## src/rtl/pattern_lut_rdbk_arb_if.sv

```systemverilog
// VME readback handshake between the register decoder (master) and the LUT
// port-1 arbiter (slave).
interface pattern_lut_rdbk_arb_if #(
    parameter int unsigned MXADRB = 12,
    parameter int unsigned MXDATB = 18,
    parameter int unsigned MXPIDB = 4
);
    logic              vme_rd_req;
    logic [MXPIDB-1:0] vme_rd_pid;
    logic [MXADRB-1:0] vme_rd_adr;
    logic              vme_rd_busy;
    logic              vme_rd_done;
    logic              vme_rd_err;
    logic [MXDATB-1:0] vme_rd_data;

    modport master (
        output vme_rd_req, vme_rd_pid, vme_rd_adr,
        input  vme_rd_busy, vme_rd_done, vme_rd_err, vme_rd_data
    );

    modport slave (
        input  vme_rd_req, vme_rd_pid, vme_rd_adr,
        output vme_rd_busy, vme_rd_done, vme_rd_err, vme_rd_data
    );
endinterface

```

## src/rtl/pattern_lut_rdbk_arb.sv

```systemverilog
// Shares pattern LUT port 1 between the CLCT finder and VME readback; the finder
// keeps priority unless it starves a pending readback for STARVE_MAX cycles.
module pattern_lut_rdbk_arb #(
    parameter int unsigned MXADRB     = 12,
    parameter int unsigned MXDATB     = 18,
    parameter int unsigned MXPIDB     = 4,
    parameter logic [10:0] PAT_EN     = 11'h7FC,
    parameter int unsigned STARVE_MAX = 15,
    parameter int unsigned RD_LAT     = 1
) (
    input  logic                    clock,
    input  logic                    reset_n,
    input  logic                    clct_vld0,
    input  logic                    clct_vld1,
    input  logic [MXADRB-1:0]       clct_adr0,
    input  logic [MXADRB-1:0]       clct_adr1,
    input  logic [MXPIDB-1:0]       clct_pid0,
    input  logic [MXPIDB-1:0]       clct_pid1,
    input  logic                    steal_cnt_clr,
    input  logic [MXDATB-1:0]       rom_rd1,
    output logic [MXADRB-1:0]       rom_adr0,
    output logic [MXPIDB-1:0]       rom_pid0,
    output logic [MXADRB-1:0]       rom_adr1,
    output logic [MXPIDB-1:0]       rom_pid1,
    output logic                    clct_stall,
    output logic [7:0]              steal_cnt,
    pattern_lut_rdbk_arb_if.slave   vme
);
    localparam int unsigned NumPid = 1 << MXPIDB;
    localparam logic [NumPid-1:0] PatEnExt = NumPid'(PAT_EN);

    typedef enum logic [1:0] {StIdle, StWaitSlot, StWaitData, StDone} state_e;

    state_e            state_q, state_d;
    logic [MXPIDB-1:0] pid_q;
    logic [MXADRB-1:0] adr_q;
    logic [7:0]        starve_q, starve_d;
    logic [1:0]        lat_q, lat_d;
    logic [7:0]        steal_q, steal_d;
    logic              busy_q, done_q;
    logic              err_q, err_d;
    logic [MXDATB-1:0] data_q, data_d;
    logic              latch;
    logic              pid_ok;

    // Port-0 valid belongs to the finder's own pipeline; nothing here consumes it.
    logic unused_vld0;
    assign unused_vld0 = clct_vld0;

    assign rom_adr0 = clct_adr0;
    assign rom_pid0 = clct_pid0;

    assign pid_ok = (vme.vme_rd_pid >= MXPIDB'(2)) && (vme.vme_rd_pid <= MXPIDB'(10)) &&
                    PatEnExt[vme.vme_rd_pid];

    always_comb begin
        state_d    = state_q;
        starve_d   = starve_q;
        lat_d      = lat_q;
        err_d      = err_q;
        data_d     = data_q;
        latch      = 1'b0;
        rom_adr1   = clct_adr1;
        rom_pid1   = clct_pid1;
        clct_stall = 1'b0;

        case (state_q)
            StIdle: begin
                if (vme.vme_rd_req) begin
                    latch = 1'b1;
                    if (pid_ok) begin
                        starve_d = '0;
                        state_d  = StWaitSlot;
                    end else begin
                        err_d   = 1'b1;
                        data_d  = '0;
                        state_d = StDone;
                    end
                end
            end
            StWaitSlot: begin
                // Grant in the same cycle: finder idle, or it has starved us long enough.
                if (!clct_vld1 || (starve_q == 8'(STARVE_MAX))) begin
                    rom_adr1   = adr_q;
                    rom_pid1   = pid_q;
                    clct_stall = clct_vld1;
                    lat_d      = '0;
                    state_d    = StWaitData;
                end else begin
                    starve_d = starve_q + 8'd1;
                end
            end
            StWaitData: begin
                if (lat_q == 2'(RD_LAT - 1)) begin
                    data_d  = rom_rd1;
                    err_d   = 1'b0;
                    state_d = StDone;
                end else begin
                    lat_d = lat_q + 2'd1;
                end
            end
            StDone:  state_d = StIdle;
            default: state_d = StIdle;
        endcase

        if (steal_cnt_clr) begin
            steal_d = '0;
        end else if (clct_stall && (steal_q != 8'hFF)) begin
            steal_d = steal_q + 8'd1;
        end else begin
            steal_d = steal_q;
        end
    end

    always_ff @(posedge clock or negedge reset_n) begin
        if (!reset_n) begin
            state_q  <= StIdle;
            pid_q    <= '0;
            adr_q    <= '0;
            starve_q <= '0;
            lat_q    <= '0;
            steal_q  <= '0;
            busy_q   <= 1'b0;
            done_q   <= 1'b0;
            err_q    <= 1'b0;
            data_q   <= '0;
        end else begin
            state_q  <= state_d;
            starve_q <= starve_d;
            lat_q    <= lat_d;
            steal_q  <= steal_d;
            busy_q   <= (state_d != StIdle);
            done_q   <= (state_d == StDone);
            err_q    <= err_d;
            data_q   <= data_d;
            if (latch) begin
                pid_q <= vme.vme_rd_pid;
                adr_q <= vme.vme_rd_adr;
            end
        end
    end

    assign vme.vme_rd_busy = busy_q;
    assign vme.vme_rd_done = done_q;
    assign vme.vme_rd_err  = err_q;
    assign vme.vme_rd_data = data_q;
    assign steal_cnt       = steal_q;
endmodule

```

## src/flat_wrapper.sv

```systemverilog
// flat-port wrapper written by rule: the top's interface ports become plain ports
module pattern_lut_rdbk_arb_flat 
#(
    parameter int unsigned MXADRB     = 12,
    parameter int unsigned MXDATB     = 18,
    parameter int unsigned MXPIDB     = 4,
    parameter logic [10:0] PAT_EN     = 11'h7FC,
    parameter int unsigned STARVE_MAX = 15,
    parameter int unsigned RD_LAT     = 1
)
  (clock, reset_n, clct_vld0, clct_vld1, clct_adr0, clct_adr1, clct_pid0, clct_pid1, steal_cnt_clr, rom_rd1, rom_adr0, rom_pid0, rom_adr1, rom_pid1, clct_stall, steal_cnt, vme_vme_rd_req, vme_vme_rd_pid, vme_vme_rd_adr, vme_vme_rd_busy, vme_vme_rd_done, vme_vme_rd_err, vme_vme_rd_data);
  pattern_lut_rdbk_arb_if #(.MXADRB(MXADRB), .MXDATB(MXDATB), .MXPIDB(MXPIDB)) vme_i ();
  input  logic clock;
  input  logic reset_n;
  input  logic clct_vld0;
  input  logic clct_vld1;
  input  logic [MXADRB-1:0] clct_adr0;
  input  logic [MXADRB-1:0] clct_adr1;
  input  logic [MXPIDB-1:0] clct_pid0;
  input  logic [MXPIDB-1:0] clct_pid1;
  input  logic steal_cnt_clr;
  input  logic [MXDATB-1:0] rom_rd1;
  output logic [MXADRB-1:0] rom_adr0;
  output logic [MXPIDB-1:0] rom_pid0;
  output logic [MXADRB-1:0] rom_adr1;
  output logic [MXPIDB-1:0] rom_pid1;
  output logic clct_stall;
  output logic [7:0] steal_cnt;
  input wire logic [$bits(vme_i.vme_rd_req)-1:0] vme_vme_rd_req;
  input wire logic [$bits(vme_i.vme_rd_pid)-1:0] vme_vme_rd_pid;
  input wire logic [$bits(vme_i.vme_rd_adr)-1:0] vme_vme_rd_adr;
  output wire logic [$bits(vme_i.vme_rd_busy)-1:0] vme_vme_rd_busy;
  output wire logic [$bits(vme_i.vme_rd_done)-1:0] vme_vme_rd_done;
  output wire logic [$bits(vme_i.vme_rd_err)-1:0] vme_vme_rd_err;
  output wire logic [$bits(vme_i.vme_rd_data)-1:0] vme_vme_rd_data;
  assign vme_i.vme_rd_req = vme_vme_rd_req;
  assign vme_i.vme_rd_pid = vme_vme_rd_pid;
  assign vme_i.vme_rd_adr = vme_vme_rd_adr;
  assign vme_vme_rd_busy = vme_i.vme_rd_busy;
  assign vme_vme_rd_done = vme_i.vme_rd_done;
  assign vme_vme_rd_err = vme_i.vme_rd_err;
  assign vme_vme_rd_data = vme_i.vme_rd_data;
  pattern_lut_rdbk_arb #(.MXADRB(MXADRB), .MXDATB(MXDATB), .MXPIDB(MXPIDB), .PAT_EN(PAT_EN), .STARVE_MAX(STARVE_MAX), .RD_LAT(RD_LAT)) u_core (.clock(clock), .reset_n(reset_n), .clct_vld0(clct_vld0), .clct_vld1(clct_vld1), .clct_adr0(clct_adr0), .clct_adr1(clct_adr1), .clct_pid0(clct_pid0), .clct_pid1(clct_pid1), .steal_cnt_clr(steal_cnt_clr), .rom_rd1(rom_rd1), .rom_adr0(rom_adr0), .rom_pid0(rom_pid0), .rom_adr1(rom_adr1), .rom_pid1(rom_pid1), .clct_stall(clct_stall), .steal_cnt(steal_cnt), .vme(vme_i));
endmodule
```

## config.mk

```make
export PLATFORM = asap7
export DESIGN_NAME = pattern_lut_rdbk_arb_flat
export DESIGN_NICKNAME = d
export VERILOG_FILES = /design/src/rtl/pattern_lut_rdbk_arb_if.sv /design/src/rtl/pattern_lut_rdbk_arb.sv /design/src/flat_wrapper.sv
export SDC_FILE = /design/constraint.sdc
export NUM_CORES = 1
export LEC_CHECK = 0
export ABC_AREA = 1
export BUFFER_PORTS_ARGS = -buffer_cell BUFx2_ASAP7_75t_R
export CAP_MARGIN = 20
export CORE_MARGIN = 1.2
export CORE_UTILIZATION = 57
export CORNER = WC
export CTS_BUF_LIST = BUFx8_ASAP7_75t_R
export DETAILED_ROUTE_END_ITERATION = 16
export PLACE_DENSITY = 0.87
export SLEW_MARGIN = 10
export SYNTH_ARGS = -nofsm -noshare
export SYNTH_HDL_FRONTEND = slang
export SYNTH_SLANG_ARGS = --single-unit
```

## constraint.sdc

```tcl
# times in ps, capacitances in fF
create_clock -name clock -period 1293 [get_ports clock]
set_clock_uncertainty 15 [all_clocks]
set_input_delay 193.95 -clock clock [delete_from_list [all_inputs] [get_ports clock]]
set_output_delay 193.95 -clock clock [all_outputs]
set_load 2 [all_outputs]
```

==> out/metrics.cfg, run 1 <==
[timing]
finalHoldWorstSlack_ps = 67.13
tns_ps = 0
finalHoldViolations = 0
fin_crit_sh_pct = 60.04
rsz0062_at_grt = false
min_period_ps = 776.3
worst_slack_ps = 516.7
slew_violations = 0
max_freq_ghz = 1.288
slew_headroom_pct = 24.63
tightest_slew_ps = 241.2
setup_viol = 0

[floorplan]
die_x_microns = 11.66
core_area_sq_um = 81.79
die_h_microns = 11.66
std_cell_rows = 33
ios = 134
dieArea_sq_um = 136.0
start_util_pct = 59.80

[clock_tree]
cts_root_buffer = BUFx8
clk_latency_ps = 73
cts_tree = done
clkSinkCount = 57
cts_setup_buffers = 0
cts_buffer_depth = 2
clkTransAtPathRegs_ps = 22
cts_buffers = 9
cts-resized-gates = 0
ctsHoldBuffers = 0
htreeDepth = 3

[placement]
preCtsSetupSlack_ps = 558.5
port_buffers = 100
gp_congestion = 0.5582
dpl.hpwl_microns = 738.8

[routing]
vias_per_cell = 5.947
drtPass1Iterations = 3
wl_m2_microns = 324
wl_m4_microns = 100
drt_iter0_markers = 93
via_count = 3384
finalWirelength_microns = 943
wl_per_cell_microns = 1.657
wl_m3_microns = 450
drc = 0
antenna_left = 0

[finish]
nets = 570
seqCellArea_sq_um = 21.61
fin_util_pct = 74.37
drive_gt1_share_pct = 32.80
antenna_cells = 0
fillers = 432
multi_input_area_sq_um = 22.91
syn2layout_area_growth_pct = 24.35

[pwr]
leakage_nw = 596.1
combPwrFrac_pct = 42.4
pwr-share-clk_pct = 20.0
irDropWorstVdd_v = 0.001395
seqPwrFrac_pct = 37.6
cellPowerDensity_mw_per_mm2 = 3249
p_int_mw = 0.1202
p_switching_mw = 0.07681
switching_share_pct = 38.87

[setup_path]
critPathLaunchType = register
worstPathArrival_ps = 567
crit_type = register to output port
worstPathMaxFanout = 33
cp.required_ps = 1084
endpoint_kind = output port

[synth]
syn_area_sq_um = 48.92
synth-main-ff-cell = DFFASRHQNx1
synth_most_common_cell = NAND2x1
yosysUniqueCellTypes = 29
yosys-top-cells-count = NAND2x1, DFFASRHQNx1, INVx1
yosys_warnings = 1
avgSynthCellArea_sq_um = 0.1378
postSynth.asyncResetShare_pct = 100.0
syn_inst = 355
synth.yosys.seq_area_share_pct = 44.17
yosysTopAreaCellShare_pct = 44.17
ys_seq_elements = 57
netlist_top_cells_area = DFFASRHQNx1, NAND2x1, OAI21x1
yosys.area.top_type = DFFASRHQNx1

[grt]
grt_first_pass_wirelength_mm = 1.562
grt_usage_pct = 8.829
grt_max_degree = 38
grt_pass1_vias = 3349
grt-ovfl-total = 0

[flow_run]
maxCapViolations = 0

[hold_path]
hold_path_class = register to register

[outcome]
status = finished, final reports clean

-- layout by cell type (no fill, tap or decap) --
master / netlist / layout
NAND2x2: 3 / 3
OAI21x1: 33 / 33
AOI21x1: 7 / 7
NOR3x1: 1 / 1
NAND3x1: 3 / 3
AND2x2: 6 / 6
INVx1: 46 / 47
OR2x6: 1 / 1
XOR2x2: 3 / 3
OR3x1: 1 / 1
INVx5: 0 / 1
AO21x1: 24 / 24
BUFx2: 22 / 102
INVx3: 1 / 2
AND3x1: 3 / 3
OA21x2: 21 / 21
OAI22x1: 1 / 1
DFFASRHQNx1: 57 / 57
NAND2x1: 70 / 70
BUFx3: 3 / 1
NOR2x1: 32 / 32
INVx2: 0 / 1
AND3x4: 1 / 1
AOI211x1: 2 / 2
BUFx8: 0 / 11
NOR3x2: 1 / 1
NOR2x2: 8 / 8
TIEHIx1: 1 / 57
INVx4: 0 / 1
XNOR2x2: 1 / 1
OA22x2: 1 / 1
-- metrics by stage --
step	total power [mW]	cells	instance area [sq um]
CTS	0.1985	569	60.83
finish	0.1976	569	60.83
floorplan	0.1396	411	51.37
global route	0.2052	569	60.83
global placement	0.1563	553	58.54
detailed placement	0.1584	553	58.54
-- area by class of cell --
cell class | count | area share, %
Clock buffer | 11 | 3.164
Clock inverter | 5 | 0.5992
Inverter | 47 | 3.428
Multi-Input combinational cell | 223 | 37.66
Sequential cell | 57 | 35.52
Tap cell | 66 | 3.164
Tie cell | 57 | 4.099
Timing Repair Buffer | 103 | 12.37
-- layer usage --
metal | track usage, % | vias up | part of all wire, %
M7 | 0 | - | 0
M6 | 0 | 0 | 0
M2 | 18.51 | 1749 | 34
M3 | 17.13 | 227 | 48
M5 | 4.613 | 0 | 7.2
M1 | - | 1324 | -
M4 | 3.295 | 84 | 11
-- final timing paths --
kind | start | endpoint | slack (ps) | cells past startpoint
min in group asynchronous | reset_n | u_core.vme.vme_rd_data[16] | 128 | 1
hold / removal | u_core.vme.vme_rd_data[12] | u_core.vme.vme_rd_data[12] | 67 | 1
setup / recovery | u_core.starve_q[0] | rom_pid1[3] | 517 | 8
setup reg to reg | u_core.starve_q[0] | u_core.vme.vme_rd_busy | 749 | 8
max in group asynchronous | reset_n | u_core.steal_cnt[6] | 969 | 2
hold reg to reg | u_core.vme.vme_rd_data[12] | u_core.vme.vme_rd_data[12] | 67 | 1
-- power groups by stage --
stage,Combinational [mW],Clock [mW],Sequential (mW)
2_1_floorplan,0.0665,0,0.0731
4_1_cts,0.0843,0.0400,0.0742
6_report,0.0837,0.0396,0.0742
3_3_place_gp,0.0821,0,0.0743
3_5_place_dp,0.0839,0,0.0746
5_1_grt,0.0886,0.0412,0.0754
-- sequential cells by signal, summed over array words and instances (netlist names) --
name                    flops
u_core.pid_q                4
u_core.steal_cnt            8
u_core.vme.vme_rd_done      1
u_core.lat_q                2
u_core.vme.vme_rd_data     18
u_core.state_q              2
u_core.adr_q               12
u_core.vme.vme_rd_err       1
u_core.starve_q             8
u_core.vme.vme_rd_busy      1
-- cells by family after synthesis --
logic type	count (synthesis)	synth area share, %
and+or+nand+nor	130	25.99
AOI/OAI and AO/OA	89	19.52
buffers and inverters	74	8.912
DFF	57	44.17
xor gates and xnor gates	4	1.311
other	1	0.08942
-- critical path: stages, from the launching register on --
cell and delay [ps]:
DFFASRHQNx1 121, NOR2x2 54, NAND2x2 41, NOR2x2 31
NOR2x2 32, NOR2x2 88, NAND2x1 43, OA21x2 39
BUFx2 33
(Power assumes the default switching activity.)
==> run 2, diff against run 1 <==
--- a/config.mk
+++ b/config.mk
@@ -9,11 +9,11 @@
 export BUFFER_PORTS_ARGS = -buffer_cell BUFx2_ASAP7_75t_R
 export CAP_MARGIN = 20
 export CORE_MARGIN = 1.2
-export CORE_UTILIZATION = 57
+export CORE_UTILIZATION = 48
 export CORNER = WC
 export CTS_BUF_LIST = BUFx8_ASAP7_75t_R
 export DETAILED_ROUTE_END_ITERATION = 16
-export PLACE_DENSITY = 0.87
+export PLACE_DENSITY = 0.78
 export SLEW_MARGIN = 10
 export SYNTH_ARGS = -nofsm -noshare
 export SYNTH_HDL_FRONTEND = slang
==> constraint.sdc (replaced) <==
# times in ps, capacitances in fF
create_clock -name clock -period 680 [get_ports clock]
set_clock_uncertainty 15 [all_clocks]
set_input_delay 102 -clock clock [delete_from_list [all_inputs] [get_ports clock]]
set_output_delay 102 -clock clock [all_outputs]
set_load 2 [all_outputs]
==> run 2 against run 1 <==
Against the previous run:
- wire length fell by 3.7%
- clock power increased by 74%
- clock-buffer cell count fell by 1
- flip-flop and latch count did not move
- global-route usage is 1.4 points lower
- non-clock buffer count rose by 3
- utilization decreased by 12 points
- first-iteration DRC count decreased by 16%
- total power increased by 86%
- worst setup slack lost 490 ps
- sequential share of layout area decreased by 0.13 points
- via count about the same
==> out/metrics.cfg, run 2 (same netlist as run 1, synthesis figures left out) <==
[outcome]
status = finished, final reports clean  ; unchanged

[setup_path]
critPathLaunchType = register  ; unchanged
crit_chain = NOR2x2, NAND2x2, NOR2x2, NOR2x2, NOR2x2, BUFx2, NAND2x1, OA21x2, BUFx2  ; was NOR2x2, NAND2x2, NOR2x2, NOR2x2, NOR2x2, NAND2x1, OA21x2, BUFx2
r2r_end = u_core.vme.vme_rd_busy  ; unchanged
critical-path-max-stage-delay_ps = 111  ; was 121 ps
cp_slowest_cell = DFFASRHQNx1  ; unchanged
endpoint_kind = output port  ; unchanged
cp.required_ps = 563  ; was 1084 ps
crit_top_cell = NOR2x2  ; unchanged
worstPathArrival_ps = 535  ; was 567 ps
worstPathMaxFanout = 10  ; was 33
cpLargestDelayFamily = simple AND/OR/NAND/NOR gates  ; unchanged
r2r_start = u_core.starve_q[1]  ; was u_core.starve_q[0]
crit_type = register to output port  ; unchanged
reg2reg_slack_ps = 237  ; was 749 ps
rr_worst_depth = 8  ; unchanged
crit_buf_inv = 2  ; was 1

[clock_tree]
clkSinkCount = 57  ; unchanged
clkTransAtPathRegs_ps = 20  ; was 22 ps
cts_buffer_depth = 2  ; unchanged
cts_buffers = 9  ; unchanged
htreeDepth = 3  ; unchanged
cts_tree = done  ; unchanged
clk_latency_ps = 73  ; about the same
cts_root_buffer = BUFx8  ; unchanged

[grt]
grt_pass1_vias = 3346  ; was 3349
grt_max_degree = 35  ; was 38
grt_usage_pct = 7.426  ; was 8.829%
grt-ovfl-total = 0  ; unchanged
grt_first_pass_wirelength_mm = 1.491  ; was 1.562 mm

[timing]
tns_ps = 0  ; unchanged
slew_violations = 0  ; unchanged
finalHoldViolations = 0  ; unchanged
tightest_slew_ps = 216.2  ; was 241.2 ps
max_freq_ghz = 1.535
fin_crit_sh_pct = 95.83
worst_slack_ps = 28.35  ; was 516.7 ps
min_period_ps = 651.7
setup_viol = 0  ; unchanged
rsz0062_at_grt = false  ; unchanged
slew_headroom_pct = 32.43  ; was 24.63%

[routing]
drc = 0  ; unchanged
wl_m3_microns = 406  ; was 450 microns
via_count = 3382  ; was 3384
drtPass1Iterations = 4  ; was 3
antenna_left = 0  ; unchanged
finalWirelength_microns = 908  ; was 943 microns
wl_per_cell_microns = 1.574  ; was 1.657 microns
wl_m4_microns = 104  ; was 100 microns
wl_m2_microns = 329  ; was 324 microns
vias_per_cell = 5.861  ; was 5.947
drt_iter0_markers = 78  ; was 93

[finish]
fillers = 550  ; was 432
syn2layout_area_growth_pct = 24.80  ; was 24.35%
drive_gt1_share_pct = 32.87  ; was 32.80%
nets = 573  ; was 570
final_common_cell = BUFx2  ; unchanged
mostFrequentLayoutCells = BUFx2, NAND2x1, DFFASRHQNx1, TIEHIx1, INVx1  ; unchanged
largest_register_ffs = 18  ; unchanged
antenna_cells = 0  ; unchanged

[floorplan]
core_area_sq_um = 97.63  ; was 81.79 sq um
std_cell_rows = 36  ; was 33
die_h_microns = 12.49  ; was 11.66 microns
die_x_microns = 12.49  ; was 11.66 microns
start_util_pct = 50.10  ; was 59.80%
ios = 134  ; unchanged
dieArea_sq_um = 156.1  ; was 136.0 sq um

[pwr]
cellPowerDensity_mw_per_mm2 = 6013  ; was 3249 mW/mm^2
leakage_nw = 599.3  ; was 596.1 nW
irDropWorstVdd_v = 0.002251  ; was 0.001395 V

[flow_run]
maxCapViolations = 0  ; unchanged

[placement]
dpl.hpwl_microns = 716.8  ; was 738.8 microns
port_buffers = 100  ; unchanged
preCtsSetupSlack_ps = 100.5  ; was 558.5 ps
gp_congestion = 0.5653  ; was 0.5582

[hold_path]
hold_path_class = primary input to async pin  ; was register to register

run 2: how the worst max path moves through the flow:
stage	slack [ps]	depth (start not counted)	to	start
floorplan	174	8	rom_adr1[10]	u_core.starve_q[0]
global placement	104	9	rom_adr1[6]	u_core.starve_q[0]
detailed placement	100	9	rom_pid1[0]	u_core.starve_q[0]
CTS	19	9	rom_pid1[0]	u_core.starve_q[0]
global route	4	9	rom_pid1[0]	u_core.starve_q[0]
finish	28	9	rom_pid1[0]	u_core.starve_q[0]
run 2: per-layer routing:
metal	up-vias	share of wire, %	global-route usage, %
M7	-	0	0
M6	0	0	0.04105
M5	2	7.5	4.327
M4	90	11	3.311
M3	194	45	13.62
M2	1767	36	15.55
M1	1329	-	-
run 2: cell type report:
class	instances	area, sq um	share of cell area, %
clock buffers	10	1.750	2.866
tie cells	57	2.493	4.084
inverters	47	2.085	3.415
flip-flops and latches	57	21.61	35.40
well taps	72	2.100	3.439
clock inverters	5	0.2916	0.4777
repair buffers	106	7.815	12.80
multi-input cells	223	22.91	37.52
run 2: repair_timing:
action,in CTS,in global routing
setup buffers,0,1
setup endpoints to repair,0,2
hold buffers,0,0
resized for setup,0,0
run 2: power by group:
group	switching [mW]	internal, mW	total, mW
combinational	0.0868	0.0707	0.158
clock	0.0284	0.0405	0.0689
sequential	0.0267	0.114	0.140
run 2: through the flow:
| stage | hold slack (ps) | util (%) | total power, mW | instance area [sq um] | instances |
|---|---|---|---|---|---|
| CTS | 38.85 | 62.46 | 0.3691 | 60.97 | 576 |
| global route | 37.31 | 62.53 | 0.3838 | 61.05 | 577 |
| global placement | 66.76 | 60.36 | 0.2975 | 58.93 | 561 |
| detailed placement | 66.92 | 60.36 | 0.2997 | 58.93 | 561 |
| finish | 37.19 | 62.53 | 0.3671 | 61.05 | 577 |
| floorplan | 58.75 | - | 0.2650 | 51.37 | 411 |
==> run 3, diff against run 2 <==
--- a/config.mk
+++ b/config.mk
@@ -8,6 +8,7 @@
 export ABC_AREA = 1
 export BUFFER_PORTS_ARGS = -buffer_cell BUFx2_ASAP7_75t_R
 export CAP_MARGIN = 20
+export CORE_ASPECT_RATIO = 0.8
 export CORE_MARGIN = 1.2
 export CORE_UTILIZATION = 48
 export CORNER = WC
==> run 3 against run 2 <==
Against the previous run:
- critical path depth down 2
- combinational power about the same
- sequential share of layout area about the same
- clock-buffer cell count down 1
- sequential power about the same
- via count up 0.27%
- cell area about the same
- final cell count down 1.6%
==> out/metrics.cfg, run 3 (same netlist as run 1, synthesis figures left out) <==
[outcome]
status = finished, final reports clean  ; unchanged

[clock_tree]
clk_latency_ps = 75  ; was 73 ps
cts_root_buffer = BUFx8  ; unchanged
cts_tree = done  ; unchanged
cts-resized-gates = 0  ; unchanged
clkSinkCount = 57  ; unchanged
ctsHoldBuffers = 0  ; unchanged
htreeDepth = 3  ; unchanged
clkTransAtPathRegs_ps = 23  ; was 20 ps
cts_buffer_depth = 2  ; unchanged
cts_setup_buffers = 0  ; unchanged
cts_buffers = 9  ; unchanged

[pwr]
leakage_nw = 596.1  ; was 599.3 nW
power.total_mw = 0.3727  ; was 0.3671 mW
irDropWorstVdd_v = 0.003102  ; was 0.002251 V
cellPowerDensity_mw_per_mm2 = 6109  ; was 6013 mW/mm^2

[finish]
final_common_cell = BUFx2  ; unchanged
mostFrequentLayoutCells = BUFx2, NAND2x1, DFFASRHQNx1, TIEHIx1, INVx1  ; unchanged
antenna_cells = 0  ; unchanged
syn2layout_area_growth_pct = 24.71  ; was 24.80%
nets = 571  ; was 573
seqCellArea_sq_um = 21.61  ; unchanged
largest_register_ffs = 18  ; unchanged
fin_util_pct = 62.86  ; was 62.53%
fillers = 542  ; was 550
final_cell_area_sq_um = 61.00  ; was 61.05 sq um
drive_gt1_share_pct = 32.94  ; was 32.87%
multi_input_area_sq_um = 22.99  ; was 22.91 sq um

[floorplan]
ios = 134  ; unchanged
dieArea_sq_um = 156.4  ; was 156.1 sq um
die_h_microns = 11.43  ; was 12.49 microns
die_x_microns = 13.69  ; was 12.49 microns
core_area_sq_um = 97.04  ; was 97.63 sq um
std_cell_rows = 32  ; was 36
start_util_pct = 50.41  ; was 50.10%

[routing]
vias_per_cell = 5.970  ; was 5.861
via_count = 3391  ; was 3382
drt_iter0_markers = 66  ; was 78
wl_per_cell_microns = 1.648  ; was 1.574 microns
finalWirelength_microns = 936  ; was 908 microns
antenna_left = 0  ; unchanged
drc = 0  ; unchanged
drtPass1Iterations = 2  ; was 4

[placement]
preCtsSetupSlack_ps = 86.95  ; was 100.5 ps
placed_area_sq_um = 58.48  ; was 58.93 sq um
port_buffers = 100  ; unchanged
dpl.hpwl_microns = 708.8  ; was 716.8 microns
gp_congestion = 0.5429  ; was 0.5653

[grt]
grt_max_degree = 39  ; was 35
grt.m2_usage_pct = 16.69  ; was 15.55%
grt_first_pass_wirelength_mm = 1.523  ; was 1.491 mm
globalRoutem3Util_pct = 12.84  ; was 13.62%
grt_usage_pct = 7.287  ; was 7.426%
grtUsagem4_pct = 3.810  ; was 3.311%
grt-ovfl-total = 0  ; unchanged
grt_busiest_layer = M2  ; unchanged
grt_pass1_vias = 3273  ; was 3346

[timing]
fin_crit_sh_pct = 96.48  ; was 95.83%
rsz0062_at_grt = false  ; unchanged
max_freq_ghz = 1.524  ; was 1.535 GHz
worst_slack_ps = 23.93  ; was 28.35 ps
slew_violations = 0  ; unchanged
slew_headroom_pct = 29.91  ; was 32.43%
finalHoldViolations = 0  ; unchanged
setup_viol = 0  ; unchanged
min_period_ps = 656.1  ; was 651.7 ps
tns_ps = 0  ; unchanged
tightest_slew_ps = 224.3  ; was 216.2 ps

[setup_path]
cp.required_ps = 563  ; about the same
worstPathArrival_ps = 539  ; was 535 ps
rr_worst_depth = 8  ; unchanged
worstPathMaxFanout = 16  ; was 10
critPathLaunchType = register  ; unchanged
crit_type = register to output port  ; unchanged
endpoint_kind = output port  ; unchanged

[hold_path]
hold_path_class = primary input to async pin  ; unchanged

[flow_run]
maxCapViolations = 0  ; unchanged

==> run 3: cell count changes in the layout (fill, tap and decap cells not counted), sizes merged <==
cell	before	now
INV	52	53
NOR2	40	41
BUF	116	112
CKINVDC	0	1
==> run 3: per-stage QoR <==
step                      std cells  hold slack [ps]
final                           568            38.67
after global routing            568            37.58
after CTS                       567            40.24
after detailed placement        551            67.17
after global placement          551            66.66
after floorplan                 411            58.75
==> run 3: path summary, 6_finish.rpt <==
check	start	endpoint	slack, ps
hold reg to reg	u_core.vme.vme_rd_data[11]	u_core.vme.vme_rd_data[11]	67
setup / recovery	u_core.starve_q[0]	rom_adr1[5]	24
min in group clock	vme_vme_rd_adr[8]	u_core.adr_q[8]	41
hold / removal	reset_n	u_core.steal_cnt[3]	39
max in group asynchronous	reset_n	u_core.adr_q[10]	453
setup reg to reg	u_core.starve_q[0]	u_core.vme.vme_rd_busy	160
==> run 3: worst max-delay path: stages (launching register included) <==
cell         delay [ps]
DFFASRHQNx1         115
NOR2x2               50
NAND2x2              40
NOR2x2               31
NOR2x2               37
NOR2x1               88
OA21x2               64
BUFx2                35
==> run 3: power breakdown <==
part / internal [mW] / switching (mW)
Combinational: 0.0695 / 0.0874
Clock: 0.0397 / 0.0347
Sequential: 0.113 / 0.0273
==> run 3: layout make-up <==
| cell class | instances | area share [%] |
|---|---|---|
| Clock buffer | 9 | 2.581 |
| Clock inverter | 7 | 1.410 |
| Inverter | 47 | 3.418 |
| Multi-Input combinational cell | 224 | 37.69 |
| Sequential cell | 57 | 35.42 |
| Tap cell | 64 | 3.059 |
| Tie cell | 57 | 4.087 |
| Timing Repair Buffer | 103 | 12.33 |
==> run 3: metal layers <==
layer	part of all wire [%]	routed length, microns	up-vias
M4	10	97	78
M5	5.0	47	8
M2	41	384	1787
M3	43	405	191
M6	0.11	1	0
M7	0	0	-
M1	-	-	1327
